[config.mk]
export PLATFORM = ihp-sg13g2
export DESIGN_NAME = switch_output_arbiter
export DESIGN_NICKNAME = d
export VERILOG_FILES = /design/src/rtl/switch_output_arbiter_pkg.sv /design/src/rtl/switch_output_arbiter_rr_priority_picker.sv /design/src/rtl/switch_output_arbiter.sv
export SDC_FILE = /design/constraint.sdc
export NUM_CORES = 1
export LEC_CHECK = 0
export BUFFER_PORTS_ARGS = -buffer_cell sg13g2_buf_2
export CAP_MARGIN = 20
export CORE_AREA = 35 35 98 101
export CTS_CLUSTER_DIAMETER = 120
export DETAILED_ROUTE_END_ITERATION = 10
export DIE_AREA = 0 0 133 136
export HOLD_SLACK_MARGIN = 0.06
export SYNTH_ARGS = -nofsm -noshare
export SYNTH_HDL_FRONTEND = slang
export SYNTH_SLANG_ARGS = --single-unit
[constraint.sdc]
create_clock -name clk -period 0.85 [get_ports clk]
set_input_delay 0.17 -clock clk [delete_from_list [all_inputs] [get_ports clk]]
set_output_delay 0.17 -clock clk [all_outputs]
set_load 0.01 [all_outputs]
[src/rtl/switch_output_arbiter_pkg.sv]
// Shared definitions for the switch output arbiters, the switch and the traffic generators.
// Holds the arbiter state encoding and the flit type codes carried on the flit type field.
// Latency: none (types and constants only). Backpressure: not applicable.
package switch_output_arbiter_pkg;

  typedef enum logic {
    IDLE   = 1'b0,
    LOCKED = 1'b1
  } arb_state_t;

  localparam logic [2:0] FLIT_HEADER  = 3'b011;
  localparam logic [2:0] FLIT_PAYLOAD = 3'b010;
  localparam logic [2:0] FLIT_TAIL    = 3'b000;

  function automatic logic is_header(input logic [2:0] flit_type);
    return flit_type == FLIT_HEADER;
  endfunction

endpackage

[src/rtl/switch_output_arbiter_rr_priority_picker.sv]
// Round-robin priority picker: first set bit of req at or after ptr, wrapping N-1 -> 0.
// Ports: req (request vector), ptr (search start) -> found (any request), winner (index).
// Latency: purely combinational. Backpressure: none, evaluated every cycle.
module rr_priority_picker #(
  parameter int N    = 4,
  parameter int LOGN = 2
) (
  input  logic [N-1:0]    req,
  input  logic [LOGN-1:0] ptr,
  output logic            found,
  output logic [LOGN-1:0] winner
);

  logic [LOGN:0]   sum;
  logic [LOGN-1:0] idx;

  // Walk offsets 0..N-1 from ptr; the first hit is kept, later hits are ignored.
  always_comb begin
    found  = 1'b0;
    winner = '0;
    sum    = '0;
    idx    = '0;
    for (int k = 0; k < N; k++) begin
      sum = {1'b0, ptr} + (LOGN+1)'(k);
      // Modulo N without a divider; ptr < N and k < N so one subtraction suffices.
      if (sum >= (LOGN+1)'(N)) begin
        sum = sum - (LOGN+1)'(N);
      end
      idx = sum[LOGN-1:0];
      if (!found && req[idx]) begin
        found  = 1'b1;
        winner = idx;
      end
    end
  end

endmodule

[src/rtl/switch_output_arbiter.sv]
// Output-port arbiter: locks the output to one input for a whole packet, round-robin between packets.
// Ports: req_hdr/req_valid/req_tail per input, out_stall in; grant/grant_idx/locked registered, fire/in_stall comb.
// Latency: one cycle header-to-grant; bubble after tail. Backpressure: out_stall blocks fire and stalls all inputs.
module switch_output_arbiter
  import switch_output_arbiter_pkg::*;
#(
  parameter int NUMBERINPUTS    = 4,
  parameter int LOGNUMBERINPUTS = 2
) (
  input  logic                       clk,
  input  logic                       rst,
  input  logic [NUMBERINPUTS-1:0]    req_hdr,
  input  logic [NUMBERINPUTS-1:0]    req_valid,
  input  logic [NUMBERINPUTS-1:0]    req_tail,
  input  logic                       out_stall,
  output logic [NUMBERINPUTS-1:0]    grant,
  output logic [LOGNUMBERINPUTS-1:0] grant_idx,
  output logic                       locked,
  output logic                       fire,
  output logic [NUMBERINPUTS-1:0]    in_stall
);

  arb_state_t                 state_q;
  logic [LOGNUMBERINPUTS-1:0] ptr_q;
  logic [NUMBERINPUTS-1:0]    grant_q;
  logic [LOGNUMBERINPUTS-1:0] grant_idx_q;
  logic                       locked_q;

  logic                       pick_found;
  logic [LOGNUMBERINPUTS-1:0] pick_winner;
  logic [LOGNUMBERINPUTS-1:0] ptr_d;
  logic [NUMBERINPUTS-1:0]    winner_onehot;

  rr_priority_picker #(
    .N    (NUMBERINPUTS),
    .LOGN (LOGNUMBERINPUTS)
  ) u_picker (
    .req    (req_hdr),
    .ptr    (ptr_q),
    .found  (pick_found),
    .winner (pick_winner)
  );

  // Pointer moves just past the winner so the winner has lowest priority next time.
  assign ptr_d = (pick_winner == LOGNUMBERINPUTS'(NUMBERINPUTS-1)) ? '0 : pick_winner + 1'b1;
  assign winner_onehot = {{(NUMBERINPUTS-1){1'b0}}, 1'b1} << pick_winner;

  // rst is gated in so a packet being abandoned by reset cannot transfer a flit.
  assign fire = locked_q & req_valid[grant_idx_q] & ~out_stall & ~rst;

  always_comb begin
    in_stall = '1;
    if (locked_q && !out_stall && !rst) begin
      in_stall = ~grant_q;
    end
  end

  always_ff @(posedge clk) begin
    if (rst) begin
      state_q     <= IDLE;
      ptr_q       <= '0;
      grant_q     <= '0;
      grant_idx_q <= '0;
      locked_q    <= 1'b0;
    end else begin
      case (state_q)
        IDLE: begin
          if (pick_found) begin
            state_q     <= LOCKED;
            grant_q     <= winner_onehot;
            grant_idx_q <= pick_winner;
            ptr_q       <= ptr_d;
            locked_q    <= 1'b1;
          end
        end
        LOCKED: begin
          // Only the owner's tail releases the output; grant_idx keeps the last mux select.
          if (fire && req_tail[grant_idx_q]) begin
            state_q  <= IDLE;
            grant_q  <= '0;
            locked_q <= 1'b0;
          end
        end
        default: begin
          state_q  <= IDLE;
          grant_q  <= '0;
          locked_q <= 1'b0;
        end
      endcase
    end
  end

  assign grant     = grant_q;
  assign grant_idx = grant_idx_q;
  assign locked    = locked_q;

endmodule

### Yosys cells after proc, flatten, opt, wreduce, memory -nomap -nowiden

Cells that the tools add are included.

| word-level totals | value |
|---|---|
| flip-flop bits (word level) | 10 |
| input bits | 15 |

| cells by class | value |
|---|---|
| bitwise logic cells | 7 |
| eq/ne operators | 3 |
| $lt $le $gt $ge | 9 |
| shift operators | 1 |
| reduce and logical (&&, ||, !) cells | 13 |
| mux-type cells | 35 |
| add/subtract/negate cells | 8 |

Operators by type and width:

| operator | count |
|---|---|
| 2-bit two-way mux | 9 |
| 2-bit by 3-bit < comparator with 1-bit output, second input constant | 5 |
| 1-bit two-way mux | 14 |
| 1-bit binary-select mux with 2-bit select | 6 |
| 4-bit two-way mux | 3 |
| 3-bit >= comparator, second input constant | 3 |
| 4-bit case mux with 2 select lines | 1 |
| 2-bit by 1-bit subtractor with 2-bit output, second input constant | 4 |
| 2-bit by 2-bit adder with 3-bit output, second input constant | 2 |
| 1-bit logical AND | 6 |
| 1-bit zero test | 5 |
| 4-bit NOT | 1 |
| 1-bit case mux with 2 select lines | 2 |
| 2-bit AND reduction | 2 |
| 1-bit by 2-bit << shifter with 4-bit output, first input constant | 1 |
| 2-bit by 1-bit adder with 3-bit output, second input constant | 1 |
| 1-bit bitwise AND | 3 |
| 2-bit by 3-bit >= comparator with 1-bit output, second input constant | 1 |
| 1-bit NOT | 3 |
| 2-bit by 1-bit adder with 2-bit output, second input constant | 1 |
| 2-bit == test, second input constant | 1 |
| 2-bit by 1-bit inequality test with 1-bit output, second input constant | 1 |
| 2-bit inequality test, second input constant | 1 |

### Logic depth before layout (Yosys ltp)

Gate-level depths: netlist of the first run.

| logic depth | value |
|---|---|
| depth after elaboration | 17 |
| mapped depth | 5 |
| gate-level depth less buffers | 5 |

### Hierarchy

A second synthesis of the first run with hierarchy kept.

| second synthesis, totals | value |
|---|---|
| cell total of the unflattened synthesis | 70 |
| area, all modules | 1,097.7 um^2 |

By module, submodules not included:

| module | cells each | instances | area an instance (um^2) |
|---|---|---|---|
| switch_output_arbiter | 56 | 1 | 961.6 |
| rr_priority_picker | 14 | 1 | 136.1 |

### Least setup slack after synthesis of the first run

OpenSTA, ideal clock, no wires.

| timing path | value |
|---|---|
| path type | reg-to-reg |
| from | reg grant_idx_q[0] (netlist: grant_idx[0]) |
| to | reg grant_q[0] (netlist: grant[0]) |
| path buffers | 0 |
| arrival | 826 ps |
| stages on the path, launching flop included | 6 |
| path slack | -104 ps |
| path through | dfrbpq_1 -> mux4_1 -> and3_2 -> a21oi_2 -> nand3_1 -> o21ai_1 |

| on the way | value |
|---|---|
| cells in the longest elaborated chain, start to end | 8 |

Ends and longest elaborated chain:

| what | RTL line | RTL |
|---|---|---|
| start, declared | switch_output_arbiter.sv:26 | `logic [LOGNUMBERINPUTS-1:0] grant_idx_q;` |
| start signal, assigned | switch_output_arbiter.sv:71 | `grant_idx_q <= pick_winner;` |
| 1-bit binary-select mux with 2-bit select | switch_output_arbiter.sv:49 | `assign fire = locked_q & req_valid[grant_idx_q] & ~out_stall & ~rst;` |
| 1-bit two-way mux (not written as such) | switch_output_arbiter.sv:49 |  |
| 1-bit bitwise AND (3 in series) | switch_output_arbiter.sv:49 |  |
| named net fire | switch_output_arbiter.sv:19 | `output logic fire,` |
| 1-bit logical AND | switch_output_arbiter.sv:78 | `if (fire && req_tail[grant_idx_q]) begin` |
| 2-bit by 1-bit inequality test with 1-bit output (no line) | - |  |
| 2-bit AND reduction (no line) | - |  |
| end signal, assigned | switch_output_arbiter.sv:70 | `grant_q <= winner_onehot;` |
| end, declared | switch_output_arbiter.sv:25 | `logic [NUMBERINPUTS-1:0] grant_q;` |

The timed path passes the listed nets, and every way through them passes these cells. The select of a mux whose other input is x is not followed.
A chain may end at the register's enable or synchronous reset.

### Final worst setup path of the first run

| timing path | value |
|---|---|
| from | reg grant_idx_q[0] (netlist: grant_idx[0]) |
| to | out fire |

| on the way | value |
|---|---|
| cells in the longest elaborated chain, start to end | 5 |

Ends and longest elaborated chain:

| what | RTL line |
|---|---|
| 1-bit binary-select mux with 2-bit select | switch_output_arbiter.sv:49 |
| 1-bit two-way mux (not written as such) | switch_output_arbiter.sv:49 |
| 1-bit bitwise AND (3 in series) | switch_output_arbiter.sv:49 |
| end, declared | switch_output_arbiter.sv:19 |

Every way passes these cells. The select of a mux whose other input is x is not followed.

==> impl_metrics.csv, run 1 <==
group,metric,value,unit
sta,setup_slack,-144.6,ps
clocking,tritoncts,"done",
sta,period_minus_slack,994.6,ps
critical_path,required,680,ps
sta,drv_fanout,0,
route,ant_nets,0,
floorplan,die_area,0.01809,mm^2
critical_path,critPathLaunchType,"flip-flop",
synth,ys_types,24,
sta,setup_viol,11,
place,routabilityCongestion,0.4736,
sta,rsz0062_at_grt,"true",
sta,fmax,1005,MHz
clocking,cts_made_buffers,3,
synth,syn_inst,68,
pwr,p_leak,141.4,nW
synth,yosys.area.top_type,"dfrbpq_1",
clocking,cts_root_buf,"buf_2",
place,hpwl,2.557,mm
route,wl_metal2,2.003,mm
synth,synthesis.area,0.001090,mm^2
grt,antenna_found_initial,0,
critical_path,crit_path_end_kind,"output port",
sta,worst_pin_slew,147.9,ps
sta,relSlewSlack,0.9410,
route,dr.first_iter.drc_count,18,
clocking,insertion_delay,160,ps
floorplan,die-height,136,um
floorplan,num_rows,16,
floorplan,die_w,133,um
clocking,h-tree-depth,1,
flow_run,drv_cap,0,
place,port_buffers,26,
synth,synth.avg_cell_area,16.04,um^2
grt,grt_max_degree,7,
floorplan,core,0.003803,mm^2
grt,track_usage,0.02258,
route,num_vias,611,
critical_path,crit_type,"reg -> out",
pwr,power_density,678.3,mW/mm^2
synth,seq_area_frac_synth,0.4493,
cells_and_area,drive_gt1_frac,0.4065,
grt,grt_overflow,0,
synth,synth_area_leaders,"dfrbpq_1 (45%), mux4_1 (7.0%), nand2_1 (6.0%)",
grt,grt_pass1_vias,580,
route,route.metal3.wl,988,um
route,viasPerCell,4.967,
cells_and_area,final_cells,123,
outcome,outcome,"complete, but fails checks",
clocking,clockBufferDepth,2,
route,drc,0,
cells_and_area,fin_nets,139,
floorplan,start_util,0.2867,
clocking,cts_sinks,10,
cells_and_area,layout_common_cells,"buf_2 (28), buf_1 (16), tiehi (10)",
critical_path,path_max_fanout,4,
route,drtPass1Iterations,3,
place,dp_slack,-120.3,ps
floorplan,tap_cells,0,
sta,fin_setup_tns,-823.1,ps
floorplan,ioPinCount,27,
place,place_inst,114,
sta,finalClockSkew,2.377,ps
pwr,vdd.ir_drop.worst,2720,uV
route,totalWireLength,3.022,mm
synth,synth.yosys.warnings,1,
synth,ys_ff_latch,10,
cells_and_area,syn2layout_area_growth,49.75,%
synth,yosysTopAreaCellShare,0.4493,
cells_and_area,final_common_cell,"buf_2",
cells_and_area,diodes,0,
clocking,clkTransAtPathRegs,60,ps
outcome,violations,"negative setup slack",
route,wl_per_cell,24.57,um
grt,grt_pass1_wl,4.212,mm
sta,hold_viol_final,0,
critical_path,cp.arrival,820,ps
sta,period_share,1.170,
cells_and_area,utilization,0.4294,
worst_hold_path,hp-class,"in -> reg",
sta,slew_viol_final,0,
route,wl_metal4,30,um
[metal layers]
| layer | vias up | track usage | part of all wire |
|---|---|---|---|
| Metal5 | - | 0 | 0 |
| Metal4 | 0 | 0 | 0.0099 |
| Metal3 | 6 | 0.02931 | 0.33 |
| Metal2 | 259 | 0.06542 | 0.66 |
| Metal1 | 346 | - | - |
[worst paths after layout]
check	to	depth (start not counted)	from	slack, ps
worst max-delay path	fire	3	grant_idx[0]	-140
worst min-delay path	state_q	3	rst	260
worst max register to register	grant[0]	5	grant_idx[0]	-110
worst min register to register	grant[1]	2	grant[1]	310
[critical path, stage by stage (launching register included)]
cell	delay [ps]
dfrbpq_2	220
mux4_1	200
and3_2	160
buf_8	90
[synth_stat cells]
cell / count
a22oi_1: 1
nand2_1: 9
nor4_1: 1
xor2_1: 1
nor2_1: 5
buf_8: 1
mux4_1: 2
or2_1: 2
nor3_1: 1
o21ai_1: 4
a221oi_1: 1
nor2b_1: 2
nor4_2: 1
and3_2: 1
or2_2: 1
tiehi: 1
inv_1: 6
and2_1: 2
a21oi_1: 7
nand3_1: 4
nand2b_1: 1
a21o_1: 2
a21oi_2: 2
dfrbpq_1: 10
[through the flow]
step | hold slack (ps) | area [um^2] | power (mW)
3_5_place_dp | 291.5 | 1473 | 0.9045
4_1_cts | 247.9 | 1531 | 1.091
3_3_place_gp | 289.8 | 1473 | 0.8981
5_1_grt | 253.9 | 1633 | 1.158
2_1_floorplan | 222.7 | 1158 | 0.8165
6_report | 261.6 | 1633 | 1.108
[power by group]
part	total, mW	internal, mW	switching, mW
clock network	0.182	0.0834	0.0984
logic	0.221	0.113	0.107
registers	0.705	0.682	0.0234
total	1.11	0.878	0.229
[area by class of cell]
type / instances / area (um^2)
clock buffer: 4 / 34.47
multi-input combinational: 50 / 584.2
fill: 254 / 2170
sequential: 10 / 495.3
inverter: 6 / 39.92
timing repair buffer: 43 / 406.4
tie: 10 / 72.58
[state kept, by name, summed over array words and instances, names as in the netlist]
| name | count |
|---|---|
| grant | 4 |
| state_q | 1 |
| grant_idx | 2 |
| ptr_q | 2 |
| locked | 1 |
[logic make-up (layout without fill, tap and decap cells)]
kind of cell,count (synthesis),after routing,share of synthesized area
buffers and inverters,7,53,0.05158
and+or+nand+nor,30,30,0.2446
xor gates and xnor gates,1,1,0.01331
AOI/OAI and AO/OA,17,17,0.1647
DFF,10,10,0.4493
other,1,10,0.006656
muxes,2,2,0.06989
[timing repair]
item,CTS,global route
setup buffers,0,5
endpoints found under the setup margin,12,14
hold buffers,0,0
pin swaps,4,5
gates resized for setup,4,13
(Power assumes the default switching activity.)
==> run 2, diff against run 1 <==
Settings changed: CELL_PAD_IN_SITES_DETAIL_PLACEMENT from default to 1, CELL_PAD_IN_SITES_GLOBAL_PLACEMENT from default to 1, PLACE_DENSITY_LB_ADDON from default to 0.1.
==> impl_metrics.csv, run 2 (synthesized netlist as in run 1, its figures left out) <==
group,metric,value,unit
critical_path,crit_type,"reg -> out",
floorplan,core,0.003803,mm^2
cells_and_area,utilization,0.4303,
critical_path,slowest_stage,"dfrbpq_2",
route,num_vias,617,
critical_path,crit_path_end_kind,"output port",
grt,antenna_found_initial,0,
sta,finalClockSkew,4.752,ps
pwr,p_leak,132.0,nW
cells_and_area,multi_input_area,582.4,um^2
floorplan,die_area,0.01809,mm^2
cells_and_area,layout_common_cells,"buf_2 (28), buf_1 (15), tiehi (10)",
sta,setup_slack,-131.0,ps
sta,period_minus_slack,981.0,ps
floorplan,tap_cells,0,
cells_and_area,largest_reg_flops,4,
route,totalWireLength,3.143,mm
sta,worst_pin_slew,149.1,ps
clocking,insertion_delay,170,ps
route,drtPass1Iterations,4,
critical_path,required,680,ps
grt,track_usage,0.02441,
route,drc,0,
floorplan,num_rows,16,
sta,slew_viol_final,0,
critical_path,critPathLaunchType,"flip-flop",
pwr,vdd.ir_drop.worst,3221,uV
sta,drv_fanout,0,
outcome,violations,"negative setup slack",
grt,grt_pass1_vias,718,
grt,grt_max_degree,8,
place,place_inst,116,
route,dr.first_iter.drc_count,11,
sta,period_share,1.154,
floorplan,ioPinCount,27,
flow_run,drv_cap,0,
cells_and_area,fillers,280,
clocking,cts_root_buf,"buf_2",
cells_and_area,final_cells,123,
outcome,outcome,"complete, but fails checks",
critical_path,cp.arrival,810,ps
clocking,tritoncts,"done",
route,wl_per_cell,25.55,um
sta,setup_viol,11,
cells_and_area,drive_gt1_frac,0.4228,
cells_and_area,diodes,0,
cells_and_area,regArea,497.1,um^2
cells_and_area,syn2layout_area_growth,50.08,%
clocking,cts_sinks,10,
critical_path,worstPathCellList,"mux4_1, and3_2, buf_8",
clocking,clkTransAtPathRegs,60,ps
clocking,cts_made_buffers,3,
grt,grt_overflow,0,
floorplan,die_w,133,um
route,viasPerCell,5.016,
place,routabilityCongestion,0.4687,
critical_path,path_max_fanout,3,
clocking,h-tree-depth,1,
pwr,power.total,1.113,mW
pwr,power_density,680.1,mW/mm^2
place,hpwl,2.690,mm
sta,relSlewSlack,0.9405,
worst_hold_path,hp-class,"in -> reg",
sta,hold_viol_final,0,
floorplan,start_util,0.2867,
critical_path,critPathMaxStageDelay,210,ps
cells_and_area,final_common_cell,"buf_2",
sta,fmax,1019,MHz
grt,grt_pass1_wl,4.759,mm
clocking,clockBufferDepth,2,
clocking,cts_hold_buf,0,
floorplan,die-height,136,um
sta,rsz0062_at_grt,"true",
cells_and_area,fin_nets,139,
route,ant_nets,0,
place,port_buffers,26,
## run 2: repair_timing
| action | in CTS | in global routing |
|---|---|---|
| resized for setup | 4 | 13 |
| setup buffers | 1 | 2 |
| setup endpoints to repair | 14 | 14 |
| gates cloned | 0 | 0 |
| pin swaps | 4 | 8 |
## run 2: worst paths after layout
kind | startpoint | end | slack, ps | cells past startpoint
worst min-delay path | rst | grant_idx[0] | 270 | 3
worst max register to register | grant_idx[0] | grant[0] | -80 | 5
worst min register to register | grant[3] | grant[3] | 330 | 2
worst max-delay path | grant_idx[0] | fire | -130 | 3
## run 2: metrics by stage
| step | setup TNS (ps) | hold WS [ps] | cell area [um^2] | setup slack [ps] |
|---|---|---|---|---|
| CTS | -1158 | 250.6 | 1551 | -153.4 |
| global placement | -755.3 | 298.4 | 1482 | -129.6 |
| detailed placement | -951.6 | 300.9 | 1482 | -146.0 |
| floorplan | -198.9 | 222.7 | 1158 | -50.03 |
| finish | -686.6 | 269.4 | 1637 | -131.0 |
| global route | -1494 | 264.2 | 1637 | -185.2 |
## run 2: final cells by class
type / count / area share
sequential: 10 / 0.3038
inverter: 6 / 0.02217
tie: 10 / 0.04435
timing repair buffer: 43 / 0.2528
multi-input combinational: 50 / 0.3559
clock buffer: 4 / 0.02106
## run 2: layer usage
| layer | global-route usage | wire (um) | up-vias |
|---|---|---|---|
| Metal4 | 0 | 0 | 0 |
| Metal3 | 0.03322 | 1115 | 0 |
| Metal5 | 0 | 0 | - |
| Metal2 | 0.06871 | 2027 | 272 |
| Metal1 | - | - | 345 |
## run 2: power by group
group / internal [mW] / total (mW) / switching (mW)
combinational: 0.110 / 0.215 / 0.105
clock: 0.0836 / 0.194 / 0.111
sequential: 0.682 / 0.704 / 0.0219
## run 2: critical path, delay by kind of cell, from the launching register on
| kind | cells | cell delay [ps] |
|---|---|---|
| buf+inv | 1 | 80 |
| flops | 1 | 210 |
| mux | 1 | 190 |
| simple gates | 1 | 160 |
